**src/rtl/id_ex_stage.sv**
```systemverilog
// ID/EX pipeline register: latches regfile operands (with WB-to-ID bypass),
// decoded control and immediate; detects load-use hazards and handles flush/hold.
module id_ex_stage #(
  parameter int XLEN    = 32,
  parameter int ALUOP_W = 4
) (
  input  logic               clk,
  input  logic               rst,
  input  logic               id_valid,
  input  logic [XLEN-1:0]    id_pc,
  input  logic [4:0]         id_rs1,
  input  logic [4:0]         id_rs2,
  input  logic               id_uses_rs1,
  input  logic               id_uses_rs2,
  input  logic [4:0]         id_rd,
  input  logic [XLEN-1:0]    id_rd1,
  input  logic [XLEN-1:0]    id_rd2,
  input  logic [XLEN-1:0]    id_imm,
  input  logic [ALUOP_W-1:0] id_alu_op,
  input  logic               id_alu_src,
  input  logic               id_reg_write,
  input  logic               id_mem_read,
  input  logic               id_mem_write,
  input  logic               id_mem_to_reg,
  input  logic               wb_we,
  input  logic [4:0]         wb_rd,
  input  logic [XLEN-1:0]    wb_data,
  input  logic               flush,
  input  logic               ex_hold,
  output logic               stall_req,
  output logic               ex_valid,
  output logic [XLEN-1:0]    ex_pc,
  output logic [XLEN-1:0]    ex_rs1_val,
  output logic [XLEN-1:0]    ex_rs2_val,
  output logic [XLEN-1:0]    ex_imm,
  output logic [4:0]         ex_rs1,
  output logic [4:0]         ex_rs2,
  output logic [4:0]         ex_rd,
  output logic [ALUOP_W-1:0] ex_alu_op,
  output logic               ex_alu_src,
  output logic               ex_reg_write,
  output logic               ex_mem_read,
  output logic               ex_mem_write,
  output logic               ex_mem_to_reg
);

  // Flow control: an ID instruction is consumed on an edge where rst, flush,
  // ex_hold and stall_req are all low; ex_valid marks a real instruction in EX.
  logic               ex_valid_q,      ex_valid_d;
  logic [XLEN-1:0]    ex_pc_q,         ex_pc_d;
  logic [XLEN-1:0]    ex_rs1_val_q,    ex_rs1_val_d;
  logic [XLEN-1:0]    ex_rs2_val_q,    ex_rs2_val_d;
  logic [XLEN-1:0]    ex_imm_q,        ex_imm_d;
  logic [4:0]         ex_rs1_q,        ex_rs1_d;
  logic [4:0]         ex_rs2_q,        ex_rs2_d;
  logic [4:0]         ex_rd_q,         ex_rd_d;
  logic [ALUOP_W-1:0] ex_alu_op_q,     ex_alu_op_d;
  logic               ex_alu_src_q,    ex_alu_src_d;
  logic               ex_reg_write_q,  ex_reg_write_d;
  logic               ex_mem_read_q,   ex_mem_read_d;
  logic               ex_mem_write_q,  ex_mem_write_d;
  logic               ex_mem_to_reg_q, ex_mem_to_reg_d;

  logic [XLEN-1:0] rs1_byp;
  logic [XLEN-1:0] rs2_byp;
  logic            load_use;
  logic            wb_hit;

  // The regfile cannot show a same-cycle WB write, so bypass it here.
  always_comb begin
    wb_hit = wb_we && (wb_rd != 5'd0);
    if (wb_hit && (wb_rd == id_rs1))  rs1_byp = wb_data;
    else if (id_rs1 == 5'd0)          rs1_byp = '0;
    else                              rs1_byp = id_rd1;
    if (wb_hit && (wb_rd == id_rs2))  rs2_byp = wb_data;
    else if (id_rs2 == 5'd0)          rs2_byp = '0;
    else                              rs2_byp = id_rd2;
  end

  always_comb begin
    load_use = id_valid && ex_valid_q && ex_mem_read_q && (ex_rd_q != 5'd0) &&
               ((id_uses_rs1 && (id_rs1 == ex_rd_q)) ||
                (id_uses_rs2 && (id_rs2 == ex_rd_q)));
    stall_req = load_use && !flush && !ex_hold;
  end

  always_comb begin
    ex_valid_d      = ex_valid_q;
    ex_pc_d         = ex_pc_q;
    ex_rs1_val_d    = ex_rs1_val_q;
    ex_rs2_val_d    = ex_rs2_val_q;
    ex_imm_d        = ex_imm_q;
    ex_rs1_d        = ex_rs1_q;
    ex_rs2_d        = ex_rs2_q;
    ex_rd_d         = ex_rd_q;
    ex_alu_op_d     = ex_alu_op_q;
    ex_alu_src_d    = ex_alu_src_q;
    ex_reg_write_d  = ex_reg_write_q;
    ex_mem_read_d   = ex_mem_read_q;
    ex_mem_write_d  = ex_mem_write_q;
    ex_mem_to_reg_d = ex_mem_to_reg_q;

    if (flush || (!ex_hold && stall_req)) begin
      // Kill or bubble: data fields are left as they are, control goes quiet.
      ex_valid_d      = 1'b0;
      ex_alu_op_d     = '0;
      ex_alu_src_d    = 1'b0;
      ex_reg_write_d  = 1'b0;
      ex_mem_read_d   = 1'b0;
      ex_mem_write_d  = 1'b0;
      ex_mem_to_reg_d = 1'b0;
    end else if (ex_hold) begin
      // A writer retiring while EX is frozen would otherwise leave stale operands.
      if (wb_hit && (wb_rd == ex_rs1_q)) ex_rs1_val_d = wb_data;
      if (wb_hit && (wb_rd == ex_rs2_q)) ex_rs2_val_d = wb_data;
    end else begin
      ex_valid_d      = id_valid;
      ex_pc_d         = id_pc;
      ex_rs1_val_d    = rs1_byp;
      ex_rs2_val_d    = rs2_byp;
      ex_imm_d        = id_imm;
      ex_rs1_d        = id_rs1;
      ex_rs2_d        = id_rs2;
      ex_rd_d         = id_rd;
      ex_alu_op_d     = id_valid ? id_alu_op : '0;
      ex_alu_src_d    = id_valid && id_alu_src;
      ex_reg_write_d  = id_valid && id_reg_write;
      ex_mem_read_d   = id_valid && id_mem_read;
      ex_mem_write_d  = id_valid && id_mem_write;
      ex_mem_to_reg_d = id_valid && id_mem_to_reg;
    end
  end

  always_ff @(posedge clk) begin
    if (rst) begin
      ex_valid_q      <= 1'b0;
      ex_pc_q         <= '0;
      ex_rs1_val_q    <= '0;
      ex_rs2_val_q    <= '0;
      ex_imm_q        <= '0;
      ex_rs1_q        <= '0;
      ex_rs2_q        <= '0;
      ex_rd_q         <= '0;
      ex_alu_op_q     <= '0;
      ex_alu_src_q    <= 1'b0;
      ex_reg_write_q  <= 1'b0;
      ex_mem_read_q   <= 1'b0;
      ex_mem_write_q  <= 1'b0;
      ex_mem_to_reg_q <= 1'b0;
    end else begin
      ex_valid_q      <= ex_valid_d;
      ex_pc_q         <= ex_pc_d;
      ex_rs1_val_q    <= ex_rs1_val_d;
      ex_rs2_val_q    <= ex_rs2_val_d;
      ex_imm_q        <= ex_imm_d;
      ex_rs1_q        <= ex_rs1_d;
      ex_rs2_q        <= ex_rs2_d;
      ex_rd_q         <= ex_rd_d;
      ex_alu_op_q     <= ex_alu_op_d;
      ex_alu_src_q    <= ex_alu_src_d;
      ex_reg_write_q  <= ex_reg_write_d;
      ex_mem_read_q   <= ex_mem_read_d;
      ex_mem_write_q  <= ex_mem_write_d;
      ex_mem_to_reg_q <= ex_mem_to_reg_d;
    end
  end

  assign ex_valid      = ex_valid_q;
  assign ex_pc         = ex_pc_q;
  assign ex_rs1_val    = ex_rs1_val_q;
  assign ex_rs2_val    = ex_rs2_val_q;
  assign ex_imm        = ex_imm_q;
  assign ex_rs1        = ex_rs1_q;
  assign ex_rs2        = ex_rs2_q;
  assign ex_rd         = ex_rd_q;
  assign ex_alu_op     = ex_alu_op_q;
  assign ex_alu_src    = ex_alu_src_q;
  assign ex_reg_write  = ex_reg_write_q;
  assign ex_mem_read   = ex_mem_read_q;
  assign ex_mem_write  = ex_mem_write_q;
  assign ex_mem_to_reg = ex_mem_to_reg_q;

endmodule

```
**config.mk**
```make
export PLATFORM = ihp-sg13g2
export DESIGN_NAME = id_ex_stage
export DESIGN_NICKNAME = d
export VERILOG_FILES = /design/src/rtl/id_ex_stage.sv
export SDC_FILE = /design/constraint.sdc
export NUM_CORES = 1
export LEC_CHECK = 0
export BUFFER_PORTS_ARGS = -buffer_cell sg13g2_buf_2
export CAP_MARGIN = 20
export CORE_MARGIN = 24
export CORE_UTILIZATION = 46
export DETAILED_ROUTE_END_ITERATION = 8
export PLACE_DENSITY = 0.79
export SYNTH_ARGS = -nofsm -noshare
export SYNTH_HDL_FRONTEND = slang
export SYNTH_SLANG_ARGS = --single-unit
```
**constraint.sdc**
```tcl
create_clock -name clk -period 1.3 [get_ports clk]
set_input_delay 0.065 -clock clk [delete_from_list [all_inputs] [get_ports clk]]
set_output_delay 0.065 -clock clk [all_outputs]
set_load 0.005 [all_outputs]
```
**ihp-sg13g2_excerpts/config.mk**
```make
# Some lines of ihp-sg13g2/config.mk
# A value set with ?= is a default, which the design's own settings replace.
export DONT_USE_CELLS += \
sg13g2_lgcp_1 \
sg13g2_sighold \
sg13g2_slgcp_1 \
sg13g2_dfrbp_2
export IO_PLACER_V ?= Metal2
export IO_PLACER_H ?= Metal3
export MIN_ROUTING_LAYER    ?= Metal2
export MAX_ROUTING_LAYER    ?= Metal5
```
**ihp-sg13g2_excerpts/tech.lef**
```lef
# Some lines of ihp-sg13g2/lef/sg13g2_tech.lef
LAYER Metal1
  TYPE ROUTING ;
  DIRECTION HORIZONTAL ;
  PITCH 0.42 ;
  WIDTH 0.16 ;
END Metal1
LAYER Metal2
  TYPE ROUTING ;
  DIRECTION VERTICAL ;
  PITCH 0.48 ;
  WIDTH 0.20 ;
END Metal2
LAYER Metal3
  TYPE ROUTING ;
  DIRECTION HORIZONTAL ;
  PITCH 0.42 ;
  WIDTH 0.20 ;
END Metal3
LAYER Metal4
  TYPE ROUTING ;
  DIRECTION VERTICAL ;
  PITCH 0.48 ;
  WIDTH 0.20 ;
END Metal4
LAYER Metal5
  TYPE ROUTING ;
  DIRECTION HORIZONTAL ;
  PITCH 0.42 ;
  WIDTH 0.20 ;
END Metal5
# Some lines of ihp-sg13g2/lef/sg13g2_stdcell.lef
SITE CoreSite
  CLASS CORE ;
  SIZE 0.48 BY 3.78 ;
END CoreSite
```
**ihp-sg13g2_excerpts/setRC.tcl**
```tcl
# Some lines of ihp-sg13g2/setRC.tcl
# kohm/um and pF/um, for estimates until the routed wires are extracted.
set_layer_rc -layer Metal2 -resistance 2.53519E-03 -capacitance 1.69121E-04
set_layer_rc -layer Metal3 -resistance 1.54329E-03 -capacitance 1.82832E-04
set_layer_rc -layer Metal4 -resistance 6.31424E-04 -capacitance 1.66454E-04
set_layer_rc -layer Metal5 -resistance 6.84051E-04 -capacitance 8.57431E-05
set_wire_rc -signal -resistance 2.07259E-03 -capacitance 1.73072E-04
set_wire_rc -clock -resistance 2.48603E-03 -capacitance 1.44812E-04
```
**ihp-sg13g2_excerpts/cells.lib**
```liberty
/* An excerpt, not the whole library; the values are those that the flow read. It holds, for a
   selection of cell families, the type with the most total area after synthesis of the first run.
   Some cells of the worst setup path after layout of the first run are included. Delay tables are
   given for some arcs of that path. Where several tables fit an arc's edges, the slowest sets its
   delay; tables that set no delay on this path are left out. The other tables are samples, cut to
   their first index points. Other cells, attributes and tables are omitted. */
/* ihp-sg13g2/lib/sg13g2_stdcell_typ_1p20V_25C.lib */
library (sg13g2_stdcell_typ_1p20V_25C) {
  delay_model : table_lookup;
  capacitive_load_unit (1,pf);
  leakage_power_unit : "1pW";
  time_unit : "1ns";
  voltage_unit : "1V";
  nom_temperature : 25;
  nom_voltage : 1.2;
  operating_conditions (sg13g2_stdcell_typ_1p20V_25C) {
    process : 1;
    temperature : 25;
    voltage : 1.2;
  }
  power_lut_template (POWER_7x7ds1) {
    variable_1 : input_transition_time;
    variable_2 : total_output_net_capacitance;
  }
  lu_table_template (TIMING_DELAY_7x7ds1) {
    variable_1 : input_net_transition;
    variable_2 : total_output_net_capacitance;
  }
  power_lut_template (passive_POWER_7x1ds1) {
    variable_1 : input_transition_time;
  }
  cell (sg13g2_a221oi_1) {
    area : 14.5152;
    cell_leakage_power : 157.856;
    pin (Y) {
      direction : "output";
      function : "!((A1*A2)+(B1*B2)+C1)";
      timing () {
        related_pin : "C1";
        timing_sense : negative_unate;
        timing_type : combinational;
        when : "(!A1 * !A2 * B1 * !B2)";
        cell_rise (TIMING_DELAY_7x7ds1) {
          index_1 ("0.0186, 0.0966, 0.174, 0.3294, 0.6408, 1.263, 2.5074");
          index_2 ("0.001, 0.0234, 0.039, 0.0648, 0.108, 0.18, 0.3");
          values ( \
            "0.0608354, 0.227885, 0.341697, 0.529318, 0.843513, 1.36626, 2.23792", \
            "0.0892334, 0.26018, 0.37449, 0.563122, 0.87719, 1.40026, 2.27207", \
            "0.109292, 0.292247, 0.406441, 0.594483, 0.909389, 1.43285, 2.30499", \
            "0.137198, 0.353747, 0.473468, 0.66322, 0.977477, 1.50082, 2.3732", \
            "0.175883, 0.451569, 0.591102, 0.796462, 1.11776, 1.64131, 2.51338", \
            "0.228116, 0.588272, 0.763505, 1.01112, 1.37087, 1.91693, 2.78838", \
            "0.29925, 0.771963, 1.00366, 1.3207, 1.76815, 2.39893, 3.33436" \
          );
        }
      }
    }
    pin (A1) {
      direction : "input";
      capacitance : 0.00296655;
    }
    pin (A2) {
      direction : "input";
      capacitance : 0.00300247;
    }
    pin (B1) {
      direction : "input";
      capacitance : 0.00292453;
    }
    pin (B2) {
      direction : "input";
      capacitance : 0.00302059;
    }
    pin (C1) {
      direction : "input";
      capacitance : 0.0028559;
    }
  }
  cell (sg13g2_dfrbpq_1) {
    area : 48.9888;
    cell_leakage_power : 510.516;
    pin (Q) {
      direction : "output";
      function : "IQ";
    }
    pin (CLK) {
      direction : "input";
      capacitance : 0.00276968;
      internal_power () {
        rise_power (passive_POWER_7x1ds1) {
          index_1 ("0.0186, 0.0966, 0.174");
          values ( \
            "0.0110468, 0.0106605, 0.0106869" \
          );
        }
      }
    }
    pin (D) {
      direction : "input";
      capacitance : 0.00141962;
    }
    pin (RESET_B) {
      direction : "input";
      capacitance : 0.00508666;
    }
    ff (IQ,IQN) {
      clear : "RESET_B'";
      clocked_on : "CLK";
      next_state : "D";
    }
  }
  cell (sg13g2_mux2_1) {
    area : 18.144;
    cell_leakage_power : 246.339;
    pin (X) {
      direction : "output";
      function : "(!S*A0)+(S*A1)";
      internal_power () {
        related_pin : "S";
        rise_power (POWER_7x7ds1) {
          index_1 ("0.0186, 0.0966");
          index_2 ("0.001, 0.0234, 0.039");
          values ( \
            "0.00907677, 0.00945737, 0.00948487", \
            "0.00898543, 0.00934673, 0.00940513" \
          );
        }
      }
    }
    pin (A0) {
      direction : "input";
      capacitance : 0.00278055;
    }
    pin (A1) {
      direction : "input";
      capacitance : 0.00288461;
    }
    pin (S) {
      direction : "input";
      capacitance : 0.00505031;
    }
  }
  cell (sg13g2_o21ai_1) {
    area : 9.072;
    pin (Y) {
      direction : "output";
      function : "!((A1+A2)*B1)";
      timing () {
        related_pin : "A1";
        timing_sense : negative_unate;
        timing_type : combinational;
        cell_fall (TIMING_DELAY_7x7ds1) {
          index_1 ("0.0186, 0.0966, 0.174, 0.3294, 0.6408, 1.263, 2.5074");
          index_2 ("0.001, 0.0234, 0.039, 0.0648, 0.108, 0.18, 0.3");
          values ( \
            "0.0463427, 0.141384, 0.206096, 0.312835, 0.491527, 0.788969, 1.28459", \
            "0.0732122, 0.176555, 0.241735, 0.348663, 0.527427, 0.824863, 1.32033", \
            "0.089886, 0.206298, 0.274053, 0.382101, 0.560917, 0.858647, 1.35448", \
            "0.11147, 0.254549, 0.329951, 0.444608, 0.626838, 0.925009, 1.42063", \
            "0.137592, 0.328458, 0.419869, 0.550991, 0.749079, 1.05726, 1.55546", \
            "0.166737, 0.433131, 0.552685, 0.716619, 0.949946, 1.29328, 1.81636", \
            "0.199399, 0.565233, 0.732938, 0.954609, 1.25187, 1.66783, 2.264" \
          );
        }
      }
    }
    pin (A1) {
      direction : "input";
      capacitance : 0.00337155;
    }
    pin (A2) {
      direction : "input";
      capacitance : 0.0033406;
    }
    pin (B1) {
      direction : "input";
      capacitance : 0.00320963;
    }
  }
}
```
# --- After elaboration in Yosys (flattened, before gate mapping) ---
# Index checks and enable logic that the tools add are counted.
word_totals:
  regBits: 153
  in_bits: 197
  output_inout_bits: 154
  word_cells: 64
classes:
  n_eq_ne: 8
  n_mux: 9
  n_bitwise: 2
  reduce_logical: 31
ops:
  columns: ["op", "n"]
  rows:
  - ["32-bit two-way mux", 8]
  - ["5-bit equality test", 6]
  - ["1-bit logical AND", 19]
  - ["5-bit zero test", 2]
  - ["5-bit nonzero test", 2]
  - ["2-bit AND reduction", 3]
  - ["4-bit two-way mux", 1]
  - ["2-bit by 1-bit != test with 1-bit output, second input constant", 2]
  - ["1-bit zero test", 2]
  - ["1-bit logical OR", 2]
  - ["1-bit NOT", 2]
  - ["2-bit OR reduction", 1]

# --- Depth between registers and ports, before layout ---
# Gate-level depths: netlist of the first run.
logic_depth:
  depth_word: 10
  ltp_mapped: 10
  mapped_depth_nobuf: 6

# --- Worst setup path after synthesis of the first run ---
# Ideal clock, no wire load.
synth_path:
  kind: "reg2reg"
  start: "register ex_rd_q[1] (netlist: ex_rd[1])"
  end: "register ex_imm_q[25] (netlist: ex_imm[25])"
  setup_time_ns: 0.126
  arrival_time_ns: 1.238
  t_required_ns: 1.174
  slack_ns: -0.065
  path_stages_with_launch: 10
  synth_period_minus_slack_ns: 1.365
  path_cell_list: "dfrbpq_1 xor2_1 nor4_2 a22oi_1 o21ai_1 buf_8 buf_16 buf_16 mux2_1 nor2b_2"
synth_via:
  elab_chain_cells: 10
  elab_cells_between_ends: 14
synth_rtl:
  columns: ["item", "line_no", "source"]
  rows:
  - ["from (decl)", "56", "logic [4:0] ex_rd_q, ex_rd_d;"]
  - ["from (signal assigned)", "158", "ex_rd_q <= ex_rd_d;"]
  - ["5-bit equality test, on equally long branches", "82, 83", null]
  - ["1-bit logical AND, on equally long branches", "82, 83", null]
  - ["1-bit logical OR", "82", "((id_uses_rs1 && (id_rs1 == ex_rd_q)) ||"]
  - ["1-bit logical AND (*)", "81", "load_use = id_valid && ex_valid_q && ex_mem_read_q && (ex_rd_q != 5'd0) &&"]
  - ["1-bit logical AND (*) (2 in series)", "84", "stall_req = load_use && !flush && !ex_hold;"]
  - ["1-bit logical AND (*)", "103", "if (flush || (!ex_hold && stall_req)) begin"]
  - ["1-bit logical OR (*)", "103", null]
  - ["1-bit NOT (no source line) (*)", null, null]
  - ["2-bit AND reduction (no source line) (*)", null, null]
  - ["to (signal assigned)", "155", "ex_imm_q <= ex_imm_d;"]
  - ["to (decl)", "53", "logic [XLEN-1:0] ex_imm_q, ex_imm_d;"]
# Every way passes the cells marked *; elsewhere a longest branch is shown, timed or not.
# A chain may end at the register's enable or synchronous reset.

# --- Worst setup path in the final report of the first run ---
layout_path:
  start: "register ex_rd_q[1] (netlist: ex_rd[1])"
  end: "register ex_rs2_val_q[16] (netlist: ex_rs2_val[16])"
layout_via:
  elab_chain_cells: 10
  elab_cells_between_ends: 14
layout_rtl:
  columns: ["item", "line_no", "source"]
  rows:
  - ["5-bit equality test, on equally long branches", "82, 83", null]
  - ["1-bit logical AND, on equally long branches", "82, 83", null]
  - ["1-bit logical OR", "82", null]
  - ["1-bit logical AND (*)", "81", null]
  - ["1-bit logical AND (*) (2 in series)", "84", null]
  - ["1-bit logical AND (*)", "103", null]
  - ["1-bit logical OR (*)", "103", null]
  - ["1-bit NOT (no source line) (*)", null, null]
  - ["2-bit AND reduction (no source line) (*)", null, null]
  - ["to (signal assigned)", "154", "ex_rs2_val_q <= ex_rs2_val_d;"]
  - ["to (decl)", "52", "logic [XLEN-1:0] ex_rs2_val_q, ex_rs2_val_d;"]
# Marked as above.

# --- Use of the excerpt's cells after synthesis of the first run ---
synth_cell_usage:
  columns: ["cell", "n", "total_area_um2"]
  rows:
  - ["dfrbpq_1", 153, 7495.3]
  - ["mux2_1", 69, 1251.9]
  - ["a221oi_1", 66, 958.0]
  - ["o21ai_1", 2, 18.1]
  - ["types not in the excerpt (28)", 449, 4954.7]
  - ["all cells", 739, 14678.1]

# --- Worst setup path after layout of the first run, arc by arc ---
# With extracted wires. A load is pins plus wire; the timer also models wire resistance, so a delay can differ from the table's value at that load.
layout_path_start:
  kind: "reg2reg"
  launch_clk_at_ns: 0.3669
layout_path_arcs:
  columns: ["cell", "arc", "edge_in_out", "wire_delay_in_ns", "input_transition_ns", "fanout", "load_cap_pF", "cell_delay_ns"]
  rows:
  - ["dfrbpq_2", "CLK->Q", "rise->fall", 0.0000, 0.0250, 4, 0.0245, 0.2016]
  - ["buf_1", "A->X", "fall->fall", 0.0004, 0.0500, 1, 0.0083, 0.0841]
  - ["xnor2_1", "A->Y", "fall->fall", 0.0001, 0.0354, 1, 0.0065, 0.1026]
  - ["and2_1", "B->X", "fall->fall", 0.0001, 0.0579, 1, 0.0129, 0.1097]
  - ["a22oi_1", "B2->Y", "fall->rise", 0.0003, 0.0497, 2, 0.0096, 0.1122]
  - ["buf_1", "A->X", "rise->rise", 0.0001, 0.1178, 2, 0.0107, 0.1175]
  - ["o21ai_1", "A1->Y", "rise->fall", 0.0001, 0.0543, 1, 0.0134, 0.1131]
  - ["buf_8", "A->X", "fall->fall", 0.0003, 0.0957, 6, 0.1131, 0.1376]
  - ["buf_16", "A->X", "fall->fall", 0.0045, 0.0601, 5, 0.0578, 0.0928]
  - ["buf_16", "A->X", "fall->fall", 0.0013, 0.0274, 8, 0.0455, 0.0749]
  - ["a221oi_1", "C1->Y", "fall->rise", 0.0013, 0.0244, 1, 0.0120, 0.1448]
  - ["a21o_1", "B1->X", "rise->rise", 0.0003, 0.2109, 1, 0.0092, 0.1414]
layout_path_end:
  arrival_time_ns: 1.8082
  t_required_ns: 1.5480
  slack_ns: -0.2602

==> results.sh, run 1 <==
export IMPL_grt_max_degree=17
export IMPL_syn_area_per_cell_sq_um=19.86
export IMPL_grt_pass1_vias=9441
export IMPL_hold_violations=0
export IMPL_worstMarginPinSlew_ns=0.2845
export IMPL_fillCellCount=936
export IMPL_finalCritPeriodShare_pct=120.0
export IMPL_routedWlPerCell_um=36.44
export IMPL_slew_headroom_pct=88.65
export IMPL_dieArea_sq_mm=0.05136
export IMPL_wl_metal3_mm=20.86
export IMPL_crit_required_ns=1.55
export IMPL_violations="max-fanout violations, negative setup slack"
export IMPL_start_util_pct=47.28
export IMPL_finalNetCount=1778
export IMPL_cts_buffers=49
export IMPL_cts_tree="done"
export IMPL_critical_path_class="register to register"
export IMPL_finalSetupTns_ns=-27.52
export IMPL_drc_errors=0
export IMPL_htreeDepth=5
export IMPL_grt_usage_pct=14.27
export IMPL_worstPathMaxFanout=8
export IMPL_worst_path_max_delay_cell="dfrbpq_2"
export IMPL_cp_end_kind="register"
export IMPL_yosysWarnings=1
export IMPL_layout_cells_non_filler=1588
export IMPL_worstHoldPathType="input port to register"
export IMPL_drive_above_1_share_pct=33.38
export IMPL_chipHeight_um=226.6
export IMPL_clk_latency_ns=0.37
export IMPL_synthCells=739
export IMPL_dpl_hpwl_mm=34.85
export IMPL_utilization_pct=82.53
export IMPL_drtIter0Drc=1038
export IMPL_cts_num_sinks=153
export IMPL_clock_path_buffers=3
export IMPL_grt_pass1_wl_mm=80.51
export IMPL_post_place_cells=1328
export IMPL_powerDensity_mw_per_mm2=555.9
export IMPL_status="finished with violations"
export IMPL_cts_root_buffer="buf_8"
export IMPL_path_buf_inv=5
export IMPL_max_freq_mhz=640.9
export IMPL_rows=46
export IMPL_core_sq_mm=0.03105
export IMPL_wl_metal2_mm=29.91
export IMPL_overflow=0
export IMPL_yosysUniqueCellTypes=32
export IMPL_yosys_register_bits=153
export IMPL_antenna_found_initial=0
export IMPL_postRouteAntennaNets=0
export IMPL_fin_skew_ns=0.007966
export IMPL_synthFlopType="dfrbpq_1"
export IMPL_yosysMostFrequentCell="dfrbpq_1"
export IMPL_routed_wl_mm=57.87
export IMPL_setup_violations_final=154
export IMPL_yosys_top_cells_count="dfrbpq_1 (153), nor2b_1 (73), mux2_1 (69), a221oi_1 (66), nand2b_1 (66)"
export IMPL_arrival_ns=1.81
export IMPL_cp_slowest_stage_delay_ns=0.20
export IMPL_viasPerCell=6.078
export IMPL_top_level_ports=351
export IMPL_synth_top_area_cell="dfrbpq_1"
export IMPL_synth_top_cells_by_area="dfrbpq_1 (51%), mux2_1 (8.5%), a221oi_1 (6.5%)"
export IMPL_ir_drop_v=0.01461
export IMPL_start_kind="register"
export IMPL_setup_ws_ns=-0.2602
export IMPL_die_x_um=226.6
export IMPL_critPathTopFamily="buffers and inverters"
export IMPL_netlist_area_leader_share_pct=51.06
export IMPL_portBuffers=350
export IMPL_vias=9652
export IMPL_maxCapViolations=0
export IMPL_yosysSeqAreaShare_pct=51.06
export IMPL_dr_wl_metal4_mm=6.990
export IMPL_areaGrowthSynthToFinish_pct=74.56
export IMPL_place_congestion=0.6088
export IMPL_path_clk_slew_ns=0.03
export IMPL_rsz0062_at_grt="yes"
export IMPL_antenna_cells=0
export IMPL_crit_chain="buf_1 -> xnor2_1 -> and2_1 -> a22oi_1 -> buf_1 -> o21ai_1 -> buf_8 -> buf_16 -> buf_16 -> a221oi_1 -> a21o_1"
export IMPL_slew_viol_final=0
export IMPL_tap_cells=0
export IMPL_fin_crit_ns=1.560
export IMPL_p_leak_nw=660.0
export IMPL_drv_fanout=1
export IMPL_synth_area_sq_mm=0.01468
export IMPL_drtPass1Iterations=5
power breakdown:
| group | total [mW] | internal (mW) | switching, mW |
|---|---|---|---|
| sequential | 6.76 | 6.67 | 0.0984 |
| combinational | 2.03 | 1.24 | 0.790 |
| clock | 5.45 | 3.68 | 1.76 |
| total | 14.2 | 11.6 | 2.65 |
cells in the final DEF, fill, tap and decap left out, types with 10 or more instances in the layout:
cell type and n:
buf_2 368, dlygate4sd3_1 179, tiehi 153, dfrbpq_1 148, buf_1 100, buf_8 70
mux2_1 69, nor2b_1 67, a221oi_1 66, nand2b_1 66, nand3_1 64, a21o_1 64
buf_16 45, xor2_1 22, nor2b_2 16, inv_1 10, a22oi_1 10, nor2_1 10
mux2_2 10
layout make-up:
| class | instances | area (sq um) | share of cell area [%] |
|---|---|---|---|
| tie cells | 153 | 1110 | 4.334 |
| clock inverters | 7 | 38.10 | 0.1487 |
| inverters | 3 | 16.33 | 0.06373 |
| flip-flops and latches | 153 | 7504 | 29.29 |
| repair buffers | 717 | 9248 | 36.09 |
| multi-input cells | 504 | 6187 | 24.15 |
| clock buffers | 51 | 1519 | 5.927 |
cells by family (layout without fill, tap and decap cells):
logic type	after synthesis	count (layout)	share of synthesized area, %
flip-flops	153	153	51.06
AO/OA/AOI/OAI	148	148	13.30
AND/OR/NAND/NOR	249	249	15.87
XOR/XNOR	28	28	2.769
buffers and inverters	81	778	7.058
other	1	153	0.04945
multiplexers	79	79	9.889
per-stage QoR:
step | setup WS [ns] | power, mW | instance area, sq um | hold WS, ns
2_1_floorplan | -0.04254 | 7.494 | 15790 | 0.1882
3_3_place_gp | -0.1311 | 8.103 | 19760 | 0.2553
3_5_place_dp | -0.1873 | 8.135 | 19760 | 0.2571
4_1_cts | -0.1588 | 13.98 | 25210 | 0.002707
5_1_grt | -0.3411 | 14.61 | 25620 | 0.02795
6_report | -0.2602 | 14.24 | 25620 | 0.04348
what timing repair did:
item / 4_1_cts / 5_1_grt
endpoints found under the hold margin: 146 / 0
setup endpoints to repair: 147 / 154
pin swaps: 18 / 4
setup buffers: 18 / 15
resized for setup: 77 / 27
hold buffers: 179 / 0
per-layer routing:
metal,track usage [%],vias to the layer above,share of wire [%]
Metal1,-,4324,-
Metal2,38.43,4558,52
Metal3,18.27,752,36
Metal4,2.997,18,12
Metal5,0,-,0.19
final timing paths:
kind,end,cells past startpoint,slack (ns),startpoint
setup reg to reg,ex_rs2_val[16],11,-0.26,ex_rd[1]
hold / removal,ex_rs2[4],3,0.04,id_rs2[4]
setup / recovery,ex_rs2_val[16],11,-0.26,ex_rd[1]
hold reg to reg,ex_rs2_val[8],1,0.31,ex_rs2_val[8]
worst register-to-register path: cells and delay by family, from the launching register on:
| family | cells | stage delay [ns] |
|---|---|---|
| compound gates | 4 | 0.51 |
| simple gates | 1 | 0.11 |
| xor+xnor | 1 | 0.10 |
| buf+inv | 5 | 0.52 |
| flops | 1 | 0.20 |
(Power assumes the default switching activity.)
==> inputs of run 2 (changes only) <==
--- a/config.mk
+++ b/config.mk
@@ -8,9 +8,10 @@
 export BUFFER_PORTS_ARGS = -buffer_cell sg13g2_buf_2
 export CAP_MARGIN = 20
 export CORE_MARGIN = 24
-export CORE_UTILIZATION = 46
+export CORE_UTILIZATION = 50
 export DETAILED_ROUTE_END_ITERATION = 8
-export PLACE_DENSITY = 0.79
+export PLACE_DENSITY = 0.82
 export SYNTH_ARGS = -nofsm -noshare
 export SYNTH_HDL_FRONTEND = slang
 export SYNTH_SLANG_ARGS = --single-unit
+export TNS_END_PERCENT = 10
==> constraint.sdc (replaced) <==
create_clock -name clk -period 2 [get_ports clk]
set_input_delay 0.1 -clock clk [delete_from_list [all_inputs] [get_ports clk]]
set_output_delay 0.1 -clock clk [all_outputs]
set_load 0.005 [all_outputs]
==> run 2 against run 1 <==
  * The flow finishes with violations (max-fanout violations)
  * Global-route usage decreased by 1.8 points
  * Clock-buffer cell count decreased by 2
  * Die area decreased by 6.3%
  * Sequential cell count unchanged
  * First-iteration DRC count decreased by 32%
  * Clock power decreased by 37%
  * Register-to-register slack improved by 0.34 ns
  * Maximum frequency decreased by 19%
  * Critical path depth decreased by 2
  * Critical path type unchanged
==> results.sh, run 2 (same netlist as run 1, synthesis figures left out) <==
export IMPL_status="finished with violations"
export IMPL_violations="max-fanout violations"
export IMPL_hold_violations=0
export IMPL_place_congestion=0.6311
export IMPL_critical_path_class="register to register"
export IMPL_drv_fanout=1
export IMPL_drtIter0Drc=707
export IMPL_net_switching_power_mw=1.538
export IMPL_worstMarginPinSlew_ns=0.2734
export IMPL_switching_share_pct=17.50
export IMPL_p_comb_share_pct=10.9
export IMPL_p_seq_share_pct=50.0
export IMPL_htreeDepth=5
export IMPL_drtPass1Iterations=5
export IMPL_viasPerCell=5.858
export IMPL_portBuffers=350
export IMPL_cp_end_kind="register"
export IMPL_dr_wl_metal4_mm=3.345
export IMPL_grt_pass1_wl_mm=66.38
export IMPL_finalCritPeriodShare_pct=96.21
export IMPL_cts_tree="done"
export IMPL_mostFrequentLayoutCells="buf_2 (355), tiehi (153), dfrbpq_1 (152), dlygate4sd3_1 (109), buf_1 (100)"
export IMPL_cts_num_sinks=153
export IMPL_dpl_cell_area_sq_mm=0.01879
export IMPL_cts_root_buffer="buf_8"
export IMPL_antenna_found_initial=0
export IMPL_antenna_cells=0
export IMPL_worstPathMaxFanout=7
export IMPL_dieArea_sq_mm=0.04811
export IMPL_postRouteAntennaNets=0
export IMPL_arrival_ns=2.17
export IMPL_worstHoldPathType="input port to register"
export IMPL_vias=8424
export IMPL_start_kind="register"
export IMPL_fin_skew_ns=0.007346
export IMPL_wl_metal3_mm=19.53
export IMPL_clk_latency_ns=0.37
export IMPL_tap_cells=0
export IMPL_top_level_ports=351
export IMPL_clockPowerShare_pct=39.2
export IMPL_crit_required_ns=2.25
export IMPL_ir_drop_v=0.008231
export IMPL_areaGrowthSynthToFinish_pct=50.78
export IMPL_path_clk_slew_ns=0.03
export IMPL_cts_buffers=49
export IMPL_hold_slack_ns=0.01012
export IMPL_powerDensity_mw_per_mm2=397.1
export IMPL_setup_violations_final=0
export IMPL_grt_max_degree=17
export IMPL_slew_viol_final=0
export IMPL_rows=44
export IMPL_drive_above_1_share_pct=30.25
export IMPL_routedWlPerCell_um=33.34
export IMPL_die_x_um=219.3
export IMPL_power_mw=8.789
export IMPL_core_sq_mm=0.02842
export IMPL_grt_usage_pct=12.52
export IMPL_stdcell_area_sq_mm=0.02213
export IMPL_overflow=0
export IMPL_chipHeight_um=219.3
export IMPL_max_freq_mhz=519.7
export IMPL_p_leak_nw=609.5
export IMPL_wl_metal2_mm=25.05
export IMPL_start_util_pct=51.65
export IMPL_fillCellCount=1061
export IMPL_clock_path_buffers=3
export IMPL_routed_wl_mm=47.95
export IMPL_finalNetCount=1630
export IMPL_drc_errors=0
export IMPL_maxCapViolations=0
export IMPL_intPower_mw=7.251
export IMPL_dpl_hpwl_mm=35.08
export IMPL_fin_crit_ns=1.924
export IMPL_grt_pass1_vias=8219
export IMPL_layout_commonest_cell="buf_2"
export IMPL_slew_headroom_pct=89.10
## run 2: layout make-up
type	instances	area [sq um]	area share [%]
Multi-Input combinational cell	504	6140	27.74
Tie cell	153	1110	5.017
Timing Repair Buffer	569	5826	26.32
Clock inverter	7	38.10	0.1722
Inverter	3	16.33	0.07378
Sequential cell	153	7497	33.87
Clock buffer	49	1504	6.796
## run 2: critical path: stages, from the launching register on
cell	delay [ns]
dfrbpq_1	0.21
xor2_1	0.12
nor3_1	0.12
nand4_1	0.12
buf_1	0.19
buf_1	0.19
buf_1	0.19
a221oi_1	0.18
dlygate4sd3_1	0.40
a21o_1	0.07
## run 2: power by group through the flow
stage	combinational, mW	clock [mW]	sequential, mW
floorplan	0.458	0	4.41
global placement	0.774	0	4.41
detailed placement	0.788	0	4.42
CTS	0.911	3.45	4.39
global route	1.02	3.61	4.40
finish	0.956	3.44	4.39
## run 2: path summary, 6_finish.rpt
path	start	endpoint	slack [ns]	depth (start not counted)
max	ex_rs1[4]	ex_rs1_val[15]	0.08	9
min	wb_data[16]	ex_rs2_val[16]	0.01	4
max reg2reg	ex_rs1[4]	ex_rs1_val[15]	0.08	9
min reg2reg	ex_rs2_val[30]	ex_rs2_val[30]	0.31	1
## run 2: through the flow
stage                     TNS (ns)  utilization (%)  std cells  setup WS (ns)
after global placement           0            66.10       1272         0.3733
after CTS                        0            77.33       1429       0.007369
after detailed placement         0            66.10       1272         0.2447
final                            0            77.87       1438        0.07579
after floorplan                  0                -        891         0.6353
after global routing      -0.02170            77.87       1438       -0.02170
## run 2: what timing repair did
| action | CTS | global route |
|---|---|---|
| setup endpoints to repair | 0 | 11 |
| gates resized for setup | 0 | 7 |
| setup buffers | 0 | 1 |
| hold endpoints to repair | 89 | 7 |
| hold buffers | 101 | 8 |
## run 2: layer usage
layer	part of all wire [%]	vias to the layer above	GRT usage, %
Metal5	0.042	-	0
Metal4	7.0	2	1.043
Metal3	41	448	18.24
Metal2	52	3952	32.47
Metal1	-	4022	-
